==> src/rtl/uart_rx_pkg.sv <==
// uart_rx_pkg: shared types, constants and the baud divider helper for uart_rx
package uart_rx_pkg;
    localparam int DATA_BITS = 8;
    typedef enum logic [1:0] {IDLE, START, DATA, STOP} state_t;
    function automatic int calc_div(input int clk_freq, input int baud, input int oversample);
        return clk_freq / (baud * oversample);
    endfunction
endpackage

==> src/rtl/uart_baud_gen.sv <==
// uart_baud_gen: oversample enable, one pulse every DIV clocks; restart zeroes the phase
// Ports: clk, reset (async, active-low), restart (sync), en (enable pulse)
module uart_baud_gen #(
    parameter int DIV = 27
) (
    input  logic clk,
    input  logic reset,
    input  logic restart,
    output logic en
);
    localparam int W = DIV > 1 ? $clog2(DIV) : 1;
    localparam logic [W-1:0] LAST = W'(DIV - 1);
    logic [W-1:0] cnt;
    always_ff @(posedge clk or negedge reset) begin
        if (!reset) cnt <= '0;
        else        cnt <= (restart || cnt == LAST) ? '0 : cnt + 1'b1;
    end
    assign en = !restart && cnt == LAST;
endmodule

==> src/rtl/uart_rx.sv <==
// uart_rx: 8N1 UART receiver, oversampled, mid-bit sampling
// Ports: clk, reset (async, active-low), rxd (serial in), rx_done (byte strobe),
//        data_out (last good byte), tick (bit boundary strobe), frame_err (with UART_RX_FRAME_ERR_EN)
module uart_rx
    import uart_rx_pkg::*;
#(
    parameter int CLK_FREQ   = 50_000_000,
    parameter int BAUD       = 115200,
    parameter int OVERSAMPLE = 16
) (
    input  logic                 clk,
    input  logic                 reset,
    input  logic                 rxd,
    output logic                 rx_done,
    output logic [DATA_BITS-1:0] data_out,
    output logic                 tick
`ifdef UART_RX_FRAME_ERR_EN
    ,
    output logic                 frame_err
`endif
);
    localparam int DIV = calc_div(CLK_FREQ, BAUD, OVERSAMPLE);
    localparam int SW  = $clog2(OVERSAMPLE);
    localparam logic [SW-1:0] S_MID = SW'(OVERSAMPLE / 2 - 1);
    localparam logic [SW-1:0] S_END = SW'(OVERSAMPLE - 1);

    state_t               state, state_nx;
    logic                 rxd_m, rxd_s, armed;
    logic [1:0]           settle;
    logic [SW-1:0]        scnt;
    logic [2:0]           idx;
    logic [DATA_BITS-1:0] shreg;
    logic                 en, start, mid, bnd, done_nx;

    uart_baud_gen #(.DIV(DIV)) u_baud (
        .clk     (clk),
        .reset   (reset),
        .restart (start),
        .en      (en)
    );

    // armed means the line has been seen high in IDLE, so a low level is a real falling edge;
    // settle masks the synchronizer's reset value so a line held low at reset never arms
    assign start = state == IDLE && armed && !rxd_s;
    assign mid   = en && scnt == S_MID;
    assign bnd   = en && scnt == S_END;

    always_ff @(posedge clk or negedge reset) begin
        if (!reset) state <= IDLE;
        else        state <= state_nx;
    end

    always_comb begin
        state_nx = state;
        case (state)
            IDLE:    if (start) state_nx = START;
            START:   if (mid && rxd_s) state_nx = IDLE;
                     else if (bnd) state_nx = DATA;
            DATA:    if (bnd && idx == 3'(DATA_BITS - 1)) state_nx = STOP;
            STOP:    if (mid) state_nx = IDLE;
            default: state_nx = IDLE;
        endcase
    end

    always_comb begin
        tick    = bnd && (state == START || state == DATA);
        done_nx = state == STOP && mid && rxd_s;
    end

    always_ff @(posedge clk or negedge reset) begin
        if (!reset) begin
            rxd_m    <= 1'b1;
            rxd_s    <= 1'b1;
            settle   <= '0;
            armed    <= 1'b0;
            scnt     <= '0;
            idx      <= '0;
            shreg    <= '0;
            data_out <= '0;
            rx_done  <= 1'b0;
        end else begin
            rxd_m    <= rxd;
            rxd_s    <= rxd_m;
            settle   <= {settle[0], 1'b1};
            armed    <= state == IDLE && !start && (armed || (settle[1] && rxd_s));
            scnt     <= start ? '0 : en ? (scnt == S_END ? '0 : scnt + 1'b1) : scnt;
            idx      <= start ? '0 : (state == DATA && bnd) ? idx + 1'b1 : idx;
            if (state == DATA && mid) shreg <= {rxd_s, shreg[DATA_BITS-1:1]};
            if (done_nx) data_out <= shreg;
            rx_done  <= done_nx;
        end
    end

`ifdef UART_RX_FRAME_ERR_EN
    always_ff @(posedge clk or negedge reset) begin
        if (!reset) frame_err <= 1'b0;
        else        frame_err <= state == STOP && mid && !rxd_s;
    end
`endif
endmodule

==> config.mk <==
export PLATFORM = asap7
export DESIGN_NAME = uart_rx
export DESIGN_NICKNAME = d
export VERILOG_FILES = /design/src/rtl/uart_rx_pkg.sv /design/src/rtl/uart_baud_gen.sv /design/src/rtl/uart_rx.sv
export SDC_FILE = /design/constraint.sdc
export NUM_CORES = 1
export LEC_CHECK = 0
export BUFFER_PORTS_ARGS = -buffer_cell BUFx2_ASAP7_75t_R
export CORE_ASPECT_RATIO = 1.2
export CORE_MARGIN = 3
export CORE_UTILIZATION = 40
export CORNER = TC
export DETAILED_ROUTE_END_ITERATION = 12
export HOLD_SLACK_MARGIN = 6.0
export PLACE_DENSITY = 0.64
export SETUP_SLACK_MARGIN = 2.0
export SLEW_MARGIN = 25
export SYNTH_ARGS = -nofsm -noshare
export SYNTH_HDL_FRONTEND = slang
export SYNTH_SLANG_ARGS = --single-unit
==> constraint.sdc <==
# times in ps, capacitances in fF
create_clock -name clk -period 470 [get_ports clk]
set_input_delay 117.5 -clock clk [delete_from_list [all_inputs] [get_ports clk]]
set_output_delay 117.5 -clock clk [all_outputs]
set_load 10 [all_outputs]
==> impl_metrics.csv, run 1 <==
group,metric,value,unit
clock_tree,tritoncts,"built",
layout,nets,225,
synth,synth-async-reset-ratio,100,%
sta,fin_crit,433,ps
critical_path,crit_required,353,ps
critical_path,crit_type,"flip-flop to output pin",
critical_path,rr_worst_depth,5,
sta,slew_violations,0,
flow_run,max_cap_viol_count,0,
layout,fin_util,49.2,%
power_and_ir_drop,p_per_area,6580,mW/mm²
sta,worst_slew_pin_slew,161,ps
sta,min_period_over_period,92.1,%
critical_path,startpoint,"u_baud.cnt[1]",
clock_tree,cts_resized,0,
routing,routedWlPerCell,1.51,µm
synth,yosysSeqAreaShare,52.0,%
clock_tree,cts_buffers,5,
layout,drive_above_1_share,25.1,%
synth,syn-cell-area,26.2,µm²
synth,synthSimpleGateAreaFrac,23.4,%
clock_tree,clkTransAtPathRegs,31,ps
global_routing,grt_max_degree,37,
worst_hold_path,hp-class,"flip-flop to flip-flop",
sta,hold_viol,0,
synth,synth.distinct_cells,25,
synth,synth_compound_area_share,11.5,%
synth,synth.top_cell.area_share,52.0,%
critical_path,cp_common_cell,"OR4x1",
power_and_ir_drop,switching_share,35.3,%
global_routing,grt_usage,2.72,%
clock_tree,worstSkewPairLatency,51,ps
routing,drtAntennaViolNets,0,
critical_path,worstPathArrival,315,ps
layout,final-seq-area,13.6,µm²
die,core.rowCount,31,
sta,fin_ws,37.3,ps
routing,route.m4.wl,37,µm
critical_path,reg2reg_from,"u_baud.cnt[1]",
routing,wl_m3,212,µm
power_and_ir_drop,clkPwrFrac,25.1,%
critical_path,endpoint_kind,"output pin",
global_routing,grt_pass1_vias,1484,
synth,ys_warn_count,1,
power_and_ir_drop,p_leak,19.8,nW
critical_path,cp_cell_sequence,"OR4x1 > OR5x1 > OR4x1 > INVx1 > BUFx2",
sta,setup_tns,0,ps
synth,synth_xor_area_share,3.67,%
routing,dr_total_vias,1661,
synth,synth_comb_area_leader,"simple AND/OR/NAND/NOR gates",
layout,nFillCells,326,
place,portBuffers,12,
synth,synth_top_flop_cell,"DFFASRHQNx1",
sta,setup_violations,0,
worst_hold_path,hold_start,"rxd_m",
synth,avgSynthCellArea,0.150,µm²
die,die_w,13.4,µm
critical_path,critPathMaxFanout,5,
layout,multi_input_area,10.1,µm²
clock_tree,clock_sinks,36,
worst_hold_path,min_path_cells,1,
synth,yosys.area.top_type,"DFFASRHQNx1",
die,io_pins,13,
sta,max_slew_margin,49.8,%
synth,synthAdderAreaFrac,0,%
sta,max_clock_freq,2310,MHz
power_and_ir_drop,intPower,0.000129,W
critical_path,critPathTopFamily,"simple AND/OR/NAND/NOR gates",
power_and_ir_drop,ir_worst_vdd,1700,µV
sta,rsz0062_at_grt,"no",
critical_path,path_depth,5,
clock_tree,cts_hold_buffers,0,
routing,drt_iter0_drc,16,
routing,routed_wl,431,µm
routing,viasPerCell,5.83,
global_routing,overflow,0,
critical_path,max_stage_delay,80,ps
synth,synthCells,175,
synth,synth_area_leaders,"DFFASRHQNx1 (52%), OR4x1 (7.8%), OA21x2 (7.0%)",
global_routing,grt_pass1_wl,714,µm
clock_tree,htreeDepth,2,
critical_path,slowest_stage,"DFFASRHQNx1",
place,place.gp.congestion,0.536,
clock_tree,clockBufferDepth,2,
outcome,status,"complete, no violations",
die,coreArea,61.5,µm²
die,dieArea,199,µm²
routing,dr.pass1.iters,3,
critical_path,critical_path_buf_inv_count,2,
die,die_h,14.9,µm
clock_tree,root_buffer,"BUFx2",
sta,hold_ws,45.3,ps
synth,ys_ff_latch,36,
die,start_util,42.7,%
routing,m2_length,169,µm
place,dpl.hpwl,304,µm
power_and_ir_drop,p_switching,0.0000703,W
layout,syn2layout_area_growth,15.4,%
clock_tree,cts_setup_buffers,0,
layout,diodes,0,
sta,clock_skew,4.37,ps
power_and_ir_drop,p_seq_share,46.4,%
power_and_ir_drop,p_comb_share,28.5,%
critical_path,startpoint_type,"flip-flop",
routing,route.detailed.drc,0,
place,post-place-ws,98.4,ps
==> final timing paths <==
kind | endpoint | slack, ps
worst min register to register | rxd_s | 45
worst max-delay path | tick | 37
min in group asynchronous | data_out[3] | 87
worst max register to register | idx[2] | 161
worst min-delay path | rxd_s | 45
max in group asynchronous | rxd_m | 306
==> cells by family after synthesis <==
group | after synthesis
AOI/OAI and AO/OA | 29
xor gates and xnor gates | 6
buffers and inverters | 42
DFF | 36
other | 1
and+or+nand+nor | 61
==> cells in the final DEF, fill, tap and decap left out, drive strengths merged, types with 3 or more instances in the layout <==
cell type	instances
AND2	7
AND3	5
AND5	3
AO21	4
AOI21	4
BUF	21
DFFASRHQN	36
INV	33
NAND2	7
NOR2	3
NOR3	3
OA21	18
OAI21	3
OR3	4
OR4	22
OR5	3
TIEHI	37
XOR2	4
==> per-stage QoR <==
stage / power, W / instances / area [µm²]
final: 0.000199 / 285 / 30.3
after floorplan: 0.000145 / 211 / 27.8
after CTS: 0.000200 / 285 / 30.3
after detailed placement: 0.000150 / 277 / 29.6
after global routing: 0.000207 / 285 / 30.3
after global placement: 0.000151 / 277 / 29.6
==> per-layer routing <==
layer | track usage [%] | share of wire [%]
M4 | 1.37 | 8.6
M5 | 0.889 | 2.6
M2 | 5.92 | 39
M6 | 0 | 0
M7 | 0 | 0
M3 | 5.08 | 49
==> registers in the layout, indices dropped and copies added (netlist names), 2 cells and up <==
name	cells
idx	3
scnt	4
shreg	8
u_baud.cnt	5
settle	2
state	2
data_out	8
==> Yosys cell counts (3+ instances only) <==
cell          n
AND2x2        7
AND3x1        5
AND5x1        3
AO21x1        4
AOI21x1       4
BUFx2         6
DFFASRHQNx1  36
INVx1        33
NAND2x1       7
NOR2x1        3
NOR3x1        3
OA21x2       18
OAI21x1       3
OR3x1         4
OR4x1        20
OR5x1         3
XOR2x2        4
==> worst register-to-register path: stages, from the launching register on <==
cell,delay [ps]
DFFASRHQNx1,80
OR4x1,44
OR5x1,53
BUFx3,41
OR5x1,61
OAI21x1,11
==> final cells by class <==
cell class / instances / share of cell area [%]
Sequential cell: 36 / 45.1
Multi-Input combinational cell: 96 / 33.4
Tie cell: 37 / 5.35
Clock buffer: 8 / 2.26
Tap cell: 62 / 5.97
Timing Repair Buffer: 13 / 3.18
Inverter: 33 / 4.77
==> power by group through the flow <==
stage / clock network [W] / logic [W] / registers (W)
after floorplan: 0 / 0.0000566 / 0.0000885
after global placement: 0 / 0.0000565 / 0.0000943
after detailed placement: 0 / 0.0000559 / 0.0000945
after CTS: 0.0000510 / 0.0000564 / 0.0000923
after global routing: 0.0000537 / 0.0000598 / 0.0000936
final: 0.0000500 / 0.0000567 / 0.0000923
Note: power is estimated with default switching activity, not from simulation.
==> run 2, diff against run 1 <==
--- a/config.mk
+++ b/config.mk
@@ -6,11 +6,11 @@
 export NUM_CORES = 1
 export LEC_CHECK = 0
 export BUFFER_PORTS_ARGS = -buffer_cell BUFx2_ASAP7_75t_R
-export CORE_ASPECT_RATIO = 1.2
 export CORE_MARGIN = 3
 export CORE_UTILIZATION = 40
 export CORNER = TC
 export DETAILED_ROUTE_END_ITERATION = 12
+export GPL_ROUTABILITY_DRIVEN = 0
 export HOLD_SLACK_MARGIN = 6.0
 export PLACE_DENSITY = 0.64
 export SETUP_SLACK_MARGIN = 2.0
==> run 2 against run 1 <==
Against the previous run:
- clock power increased by 1%
- register-to-register slack better by 7 ps
- setup slack improved by 2.3 ps
- via count is 3.5% lower
- power hardly changed
- count of clock-buffer cells in the layout fell by 1
- largest cell class unchanged
- sequential share of layout area grew 0.15 points
==> impl_metrics.csv, run 2 (synthesis gave the netlist of run 1 again) <==
group,metric,value,unit
outcome,status,"complete, no violations",
clock_tree,htreeDepth,2,
critical_path,crit_required,353,ps
layout,syn2layout_area_growth,15.0,%
clock_tree,cts_resized,0,
power_and_ir_drop,power,0.000199,W
layout,final-seq-area,13.6,µm²
sta,worst_slew_pin_slew,162,ps
routing,route.detailed.drc,0,
clock_tree,root_buffer,"BUFx2",
sta,hold_viol,0,
die,dieArea,199,µm²
clock_tree,clock_sinks,36,
power_and_ir_drop,intPower,0.000128,W
die,io_pins,13,
sta,slew_violations,0,
routing,m2_length,191,µm
routing,routed_wl,434,µm
worst_hold_path,hp-class,"flip-flop to flip-flop",
clock_tree,cts_hold_buffers,0,
layout,mostFrequentLayoutCell,"TIEHIx1",
die,die_w,14.1,µm
global_routing,grt_max_degree,37,
place,dpl.hpwl,314,µm
critical_path,max_stage_delay,90,ps
clock_tree,cts_setup_buffers,0,
power_and_ir_drop,p_leak,19.8,nW
power_and_ir_drop,switching_share,35.8,%
layout,nets,225,
global_routing,overflow,0,
place,post-place-ws,99.8,ps
critical_path,startpoint_type,"flip-flop",
routing,wl_m3,198,µm
routing,dr.pass1.iters,2,
sta,clock_skew,4.77,ps
sta,setup_tns,0,ps
sta,fin_ws,39.6,ps
clock_tree,cts_buffers,5,
routing,drtAntennaViolNets,0,
critical_path,endpoint_kind,"output pin",
sta,rsz0062_at_grt,"no",
power_and_ir_drop,clkPwrFrac,25.5,%
global_routing,grt_pass1_vias,1482,
die,coreArea,63.0,µm²
layout,diodes,0,
critical_path,critPathMaxFanout,8,
layout,drive_above_1_share,25.1,%
clock_tree,worstSkewPairLatency,52,ps
sta,min_period_over_period,91.6,%
critical_path,crit_type,"flip-flop to output pin",
power_and_ir_drop,p_per_area,6600,mW/mm²
routing,drt_iter0_drc,75,
die,die_h,14.1,µm
power_and_ir_drop,p_comb_share,28.2,%
layout,top_regs,"data_out: 8 flops, shreg: 8 flops, u_baud.cnt: 5 flops",
sta,setup_violations,0,
global_routing,grt_usage,2.79,%
clock_tree,clockBufferDepth,2,
power_and_ir_drop,p_seq_share,46.3,%
power_and_ir_drop,ir_worst_vdd,1450,µV
sta,max_clock_freq,2320,MHz
routing,viasPerCell,5.70,
place,portBuffers,12,
layout,multi_input_area,10.1,µm²
critical_path,cp_cell_sequence,"AND2x2 > AND3x1 > OR4x1 > INVx1 > BUFx2",
routing,dr_total_vias,1603,
layout,nFillCells,349,
critical_path,critPathTopFamily,"simple AND/OR/NAND/NOR gates",
clock_tree,clkTransAtPathRegs,32,ps
die,core.rowCount,29,
clock_tree,tritoncts,"built",
power_and_ir_drop,p_switching,0.0000713,W
sta,hold_ws,45.7,ps
critical_path,critical_path_buf_inv_count,2,
sta,max_slew_margin,49.4,%
die,start_util,41.6,%
routing,routedWlPerCell,1.54,µm
critical_path,worstPathArrival,313,ps
sta,fin_crit,430,ps
flow_run,max_cap_viol_count,0,
routing,route.m4.wl,28,µm
global_routing,grt_pass1_wl,712,µm
layout,layout_common_cells,"TIEHIx1 (37), DFFASRHQNx1 (36), INVx1 (33)",
critical_path,slowest_stage,"DFFASRHQNx1",
==> run 2: changes by cell type in the layout (fill, tap and decap cells not counted), sizes merged <==
cell and change:
INV +1, BUF -1
==> run 2: layout make-up <==
| type | count | share of cell area (%) |
|---|---|---|
| clock inverters | 1 | 0.290 |
| clock buffers | 7 | 2.03 |
| inverters | 33 | 4.78 |
| flip-flops and latches | 36 | 45.2 |
| repair buffers | 13 | 3.19 |
| well taps | 58 | 5.61 |
| multi-input cells | 96 | 33.5 |
| tie cells | 37 | 5.36 |
==> run 2: through the flow <==
| step | std cells | util, % | area, µm² |
|---|---|---|---|
| after global placement | 273 | 46.8 | 29.5 |
| after global routing | 281 | 47.9 | 30.2 |
| after floorplan | 211 | - | 27.8 |
| final | 281 | 47.9 | 30.2 |
| after CTS | 281 | 47.9 | 30.2 |
| after detailed placement | 273 | 46.8 | 29.5 |
==> run 2: metal layers <==
layer | vias to the layer above | share of wire [%] | global-route usage [%]
M1 | 645 | - | -
M2 | 888 | 44 | 6.36
M3 | 54 | 46 | 4.96
M4 | 16 | 6.5 | 1.16
M5 | 0 | 3.5 | 1.18
M6 | 0 | 0 | 0
M7 | - | 0 | 0
==> run 2: worst paths after layout <==
| kind | from | to | slack (ps) | cells after the start |
|---|---|---|---|---|
| hold reg to reg | settle[0] | settle[1] | 46 | 1 |
| setup / recovery | state[1] | tick | 40 | 5 |
| min in group asynchronous | reset | idx[1] | 88 | 1 |
| max in group asynchronous | reset | rxd_m | 305 | 1 |
| setup reg to reg | u_baud.cnt[1] | idx[2] | 168 | 5 |
| hold / removal | settle[0] | settle[1] | 46 | 1 |
==> run 2: power by group through the flow <==
stage	Sequential, W	Combinational (W)	Clock, W
after floorplan	0.0000885	0.0000566	0
after global placement	0.0000942	0.0000559	0
after detailed placement	0.0000945	0.0000557	0
after CTS	0.0000923	0.0000561	0.0000521
after global routing	0.0000934	0.0000594	0.0000550
final	0.0000922	0.0000561	0.0000507
==> run 2: worst register-to-register path, stage by stage, from the launching register on <==
cell and delay, ps:
DFFASRHQNx1 80, OR4x1 43, OR5x1 51, BUFx3 40, OR5x1 59, OAI21x1 10
==> run 3, diff against run 2 <==
--- a/config.mk
+++ b/config.mk
@@ -6,6 +6,7 @@
 export NUM_CORES = 1
 export LEC_CHECK = 0
 export BUFFER_PORTS_ARGS = -buffer_cell BUFx2_ASAP7_75t_R
+export CORE_ASPECT_RATIO = 0.9
 export CORE_MARGIN = 3
 export CORE_UTILIZATION = 40
 export CORNER = TC
==> run 3 against run 2 <==
Against the previous run:
- sequential power up 0.4%
- sequential share of layout area up 0.15 points
- routed wire length up 2.1%
- critical endpoint unchanged
- global-route usage up 0.080 points
- count of clock-buffer cells in the layout unchanged
- register-to-register slack worse by 2 ps
- die area about the same
==> impl_metrics.csv, run 3 (synthesis gave the netlist of run 1 again) <==
group,metric,value,unit
sta,max_slew_margin,47.2,%
sta,hold_viol,0,
layout,nFillCells,341,
sta,clock_skew,5.15,ps
layout,syn2layout_area_growth,14.6,%
outcome,status,"complete, no violations",
sta,fin_crit,434,ps
sta,max_clock_freq,2310,MHz
layout,layout_common_cells,"TIEHIx1 (37), DFFASRHQNx1 (36), INVx1 (33)",
global_routing,grt_max_degree,37,
power_and_ir_drop,clkPwrFrac,26.1,%
power_and_ir_drop,switching_share,35.6,%
routing,dr_total_vias,1700,
routing,dr.pass1.iters,3,
clock_tree,cts_resized,0,
layout,mostFrequentLayoutCell,"TIEHIx1",
power_and_ir_drop,p_leak,19.9,nW
die,die_w,14.5,µm
power_and_ir_drop,p_switching,0.0000716,W
layout,multi_input_area,10.1,µm²
routing,drtAntennaViolNets,0,
sta,setup_tns,0,ps
power_and_ir_drop,p_comb_share,27.8,%
clock_tree,htreeDepth,2,
clock_tree,cts_buffers,5,
critical_path,worstPathArrival,316,ps
sta,min_period_over_period,92.3,%
critical_path,cp_cell_sequence,"OR4x1 > OR5x1 > OR4x1 > INVx1 > BUFx2",
critical_path,cp_common_cell,"OR4x1",
sta,rsz0062_at_grt,"no",
die,io_pins,13,
global_routing,grt_usage,2.87,%
routing,route.detailed.drc,0,
die,core.rowCount,27,
clock_tree,cts_hold_buffers,0,
power_and_ir_drop,ir_worst_vdd,1390,µV
power_and_ir_drop,p_seq_share,46.1,%
routing,viasPerCell,6.14,
routing,routed_wl,443,µm
layout,nets,225,
clock_tree,root_buffer,"BUFx2",
global_routing,grt_pass1_vias,1511,
critical_path,reg2reg_slack,167,ps
layout,diodes,0,
place,portBuffers,12,
global_routing,overflow,0,
critical_path,startpoint_type,"flip-flop",
critical_path,crit_required,353,ps
die,die_h,13.7,µm
die,start_util,42.4,%
layout,drive_above_1_share,25.1,%
clock_tree,clockBufferDepth,2,
place,dpl.hpwl,321,µm
die,dieArea,199,µm²
die,coreArea,61.8,µm²
clock_tree,tritoncts,"built",
critical_path,critPathMaxFanout,5,
sta,slew_violations,0,
layout,final-seq-area,13.6,µm²
critical_path,slowest_stage,"DFFASRHQNx1",
worst_hold_path,hp-class,"flip-flop to flip-flop",
critical_path,critPathTopFamily,"simple AND/OR/NAND/NOR gates",
power_and_ir_drop,p_per_area,6680,mW/mm²
critical_path,crit_type,"flip-flop to output pin",
clock_tree,clkTransAtPathRegs,33,ps
layout,top_regs,"data_out: 8 flops, shreg: 8 flops, u_baud.cnt: 5 flops",
sta,hold_ws,45.3,ps
critical_path,endpoint_kind,"output pin",
routing,routedWlPerCell,1.60,µm
sta,worst_slew_pin_slew,169,ps
critical_path,max_stage_delay,81,ps
clock_tree,worstSkewPairLatency,52,ps
clock_tree,clock_sinks,36,
clock_tree,cts_setup_buffers,0,
flow_run,max_cap_viol_count,0,
sta,setup_violations,0,
global_routing,grt_pass1_wl,759,µm
power_and_ir_drop,intPower,0.000129,W
routing,drt_iter0_drc,57,
critical_path,critical_path_buf_inv_count,2,
run 3: changes by cell type in the layout (fill, tap and decap cells not counted):
cell / change
BUFx10: +1
BUFx8: -1
INVx3: +1
INVx4: -1
run 3: metrics by stage:
| stage | setup WS [ps] | power [W] | std cells | utilization (%) | instance area (µm²) |
|---|---|---|---|---|---|
| after floorplan | 65.4 | 0.000145 | 211 | - | 27.8 |
| after global placement | 99.4 | 0.000150 | 269 | 47.5 | 29.3 |
| after detailed placement | 98.6 | 0.000150 | 269 | 47.5 | 29.3 |
| after CTS | 33.0 | 0.000202 | 277 | 48.6 | 30.1 |
| after global routing | 20.3 | 0.000210 | 277 | 48.6 | 30.1 |
| final | 36.3 | 0.000201 | 277 | 48.6 | 30.1 |
run 3: cell type report:
| cell class | instances | area share [%] |
|---|---|---|
| clock buffer | 7 | 2.13 |
| clock inverter | 1 | 0.242 |
| inverter | 33 | 4.80 |
| multi-input combinational | 96 | 33.6 |
| sequential | 36 | 45.4 |
| tap | 54 | 5.24 |
| tie | 37 | 5.38 |
| timing repair buffer | 13 | 3.20 |
run 3: worst paths after layout:
| kind | from | end | cells past startpoint |
|---|---|---|---|
| setup / recovery | u_baud.cnt[1] | tick | 5 |
| min in group asynchronous | reset | u_baud.cnt[2] | 1 |
| setup reg to reg | u_baud.cnt[1] | scnt[3] | 5 |
| hold reg to reg | settle[0] | settle[1] | 1 |
| hold / removal | settle[0] | settle[1] | 1 |
| max in group asynchronous | reset | rxd_m | 1 |
run 3: routing by layer:
layer | global-route usage, % | routed length (µm) | vias to the layer above
M1 | - | - | 645
M2 | 6.90 | 192 | 956
M3 | 4.90 | 199 | 84
M4 | 1.38 | 38 | 15
M5 | 0.866 | 12 | 0
M6 | 0 | 0 | 0
M7 | 0 | 0 | -
run 3: power by group through the flow:
stage	logic, W	clock network [W]	registers, W
5_1_grt	0.0000595	0.0000564	0.0000940
6_report	0.0000558	0.0000525	0.0000926
2_1_floorplan	0.0000566	0	0.0000885
3_5_place_dp	0.0000556	0	0.0000947
4_1_cts	0.0000559	0.0000535	0.0000925
3_3_place_gp	0.0000558	0	0.0000944
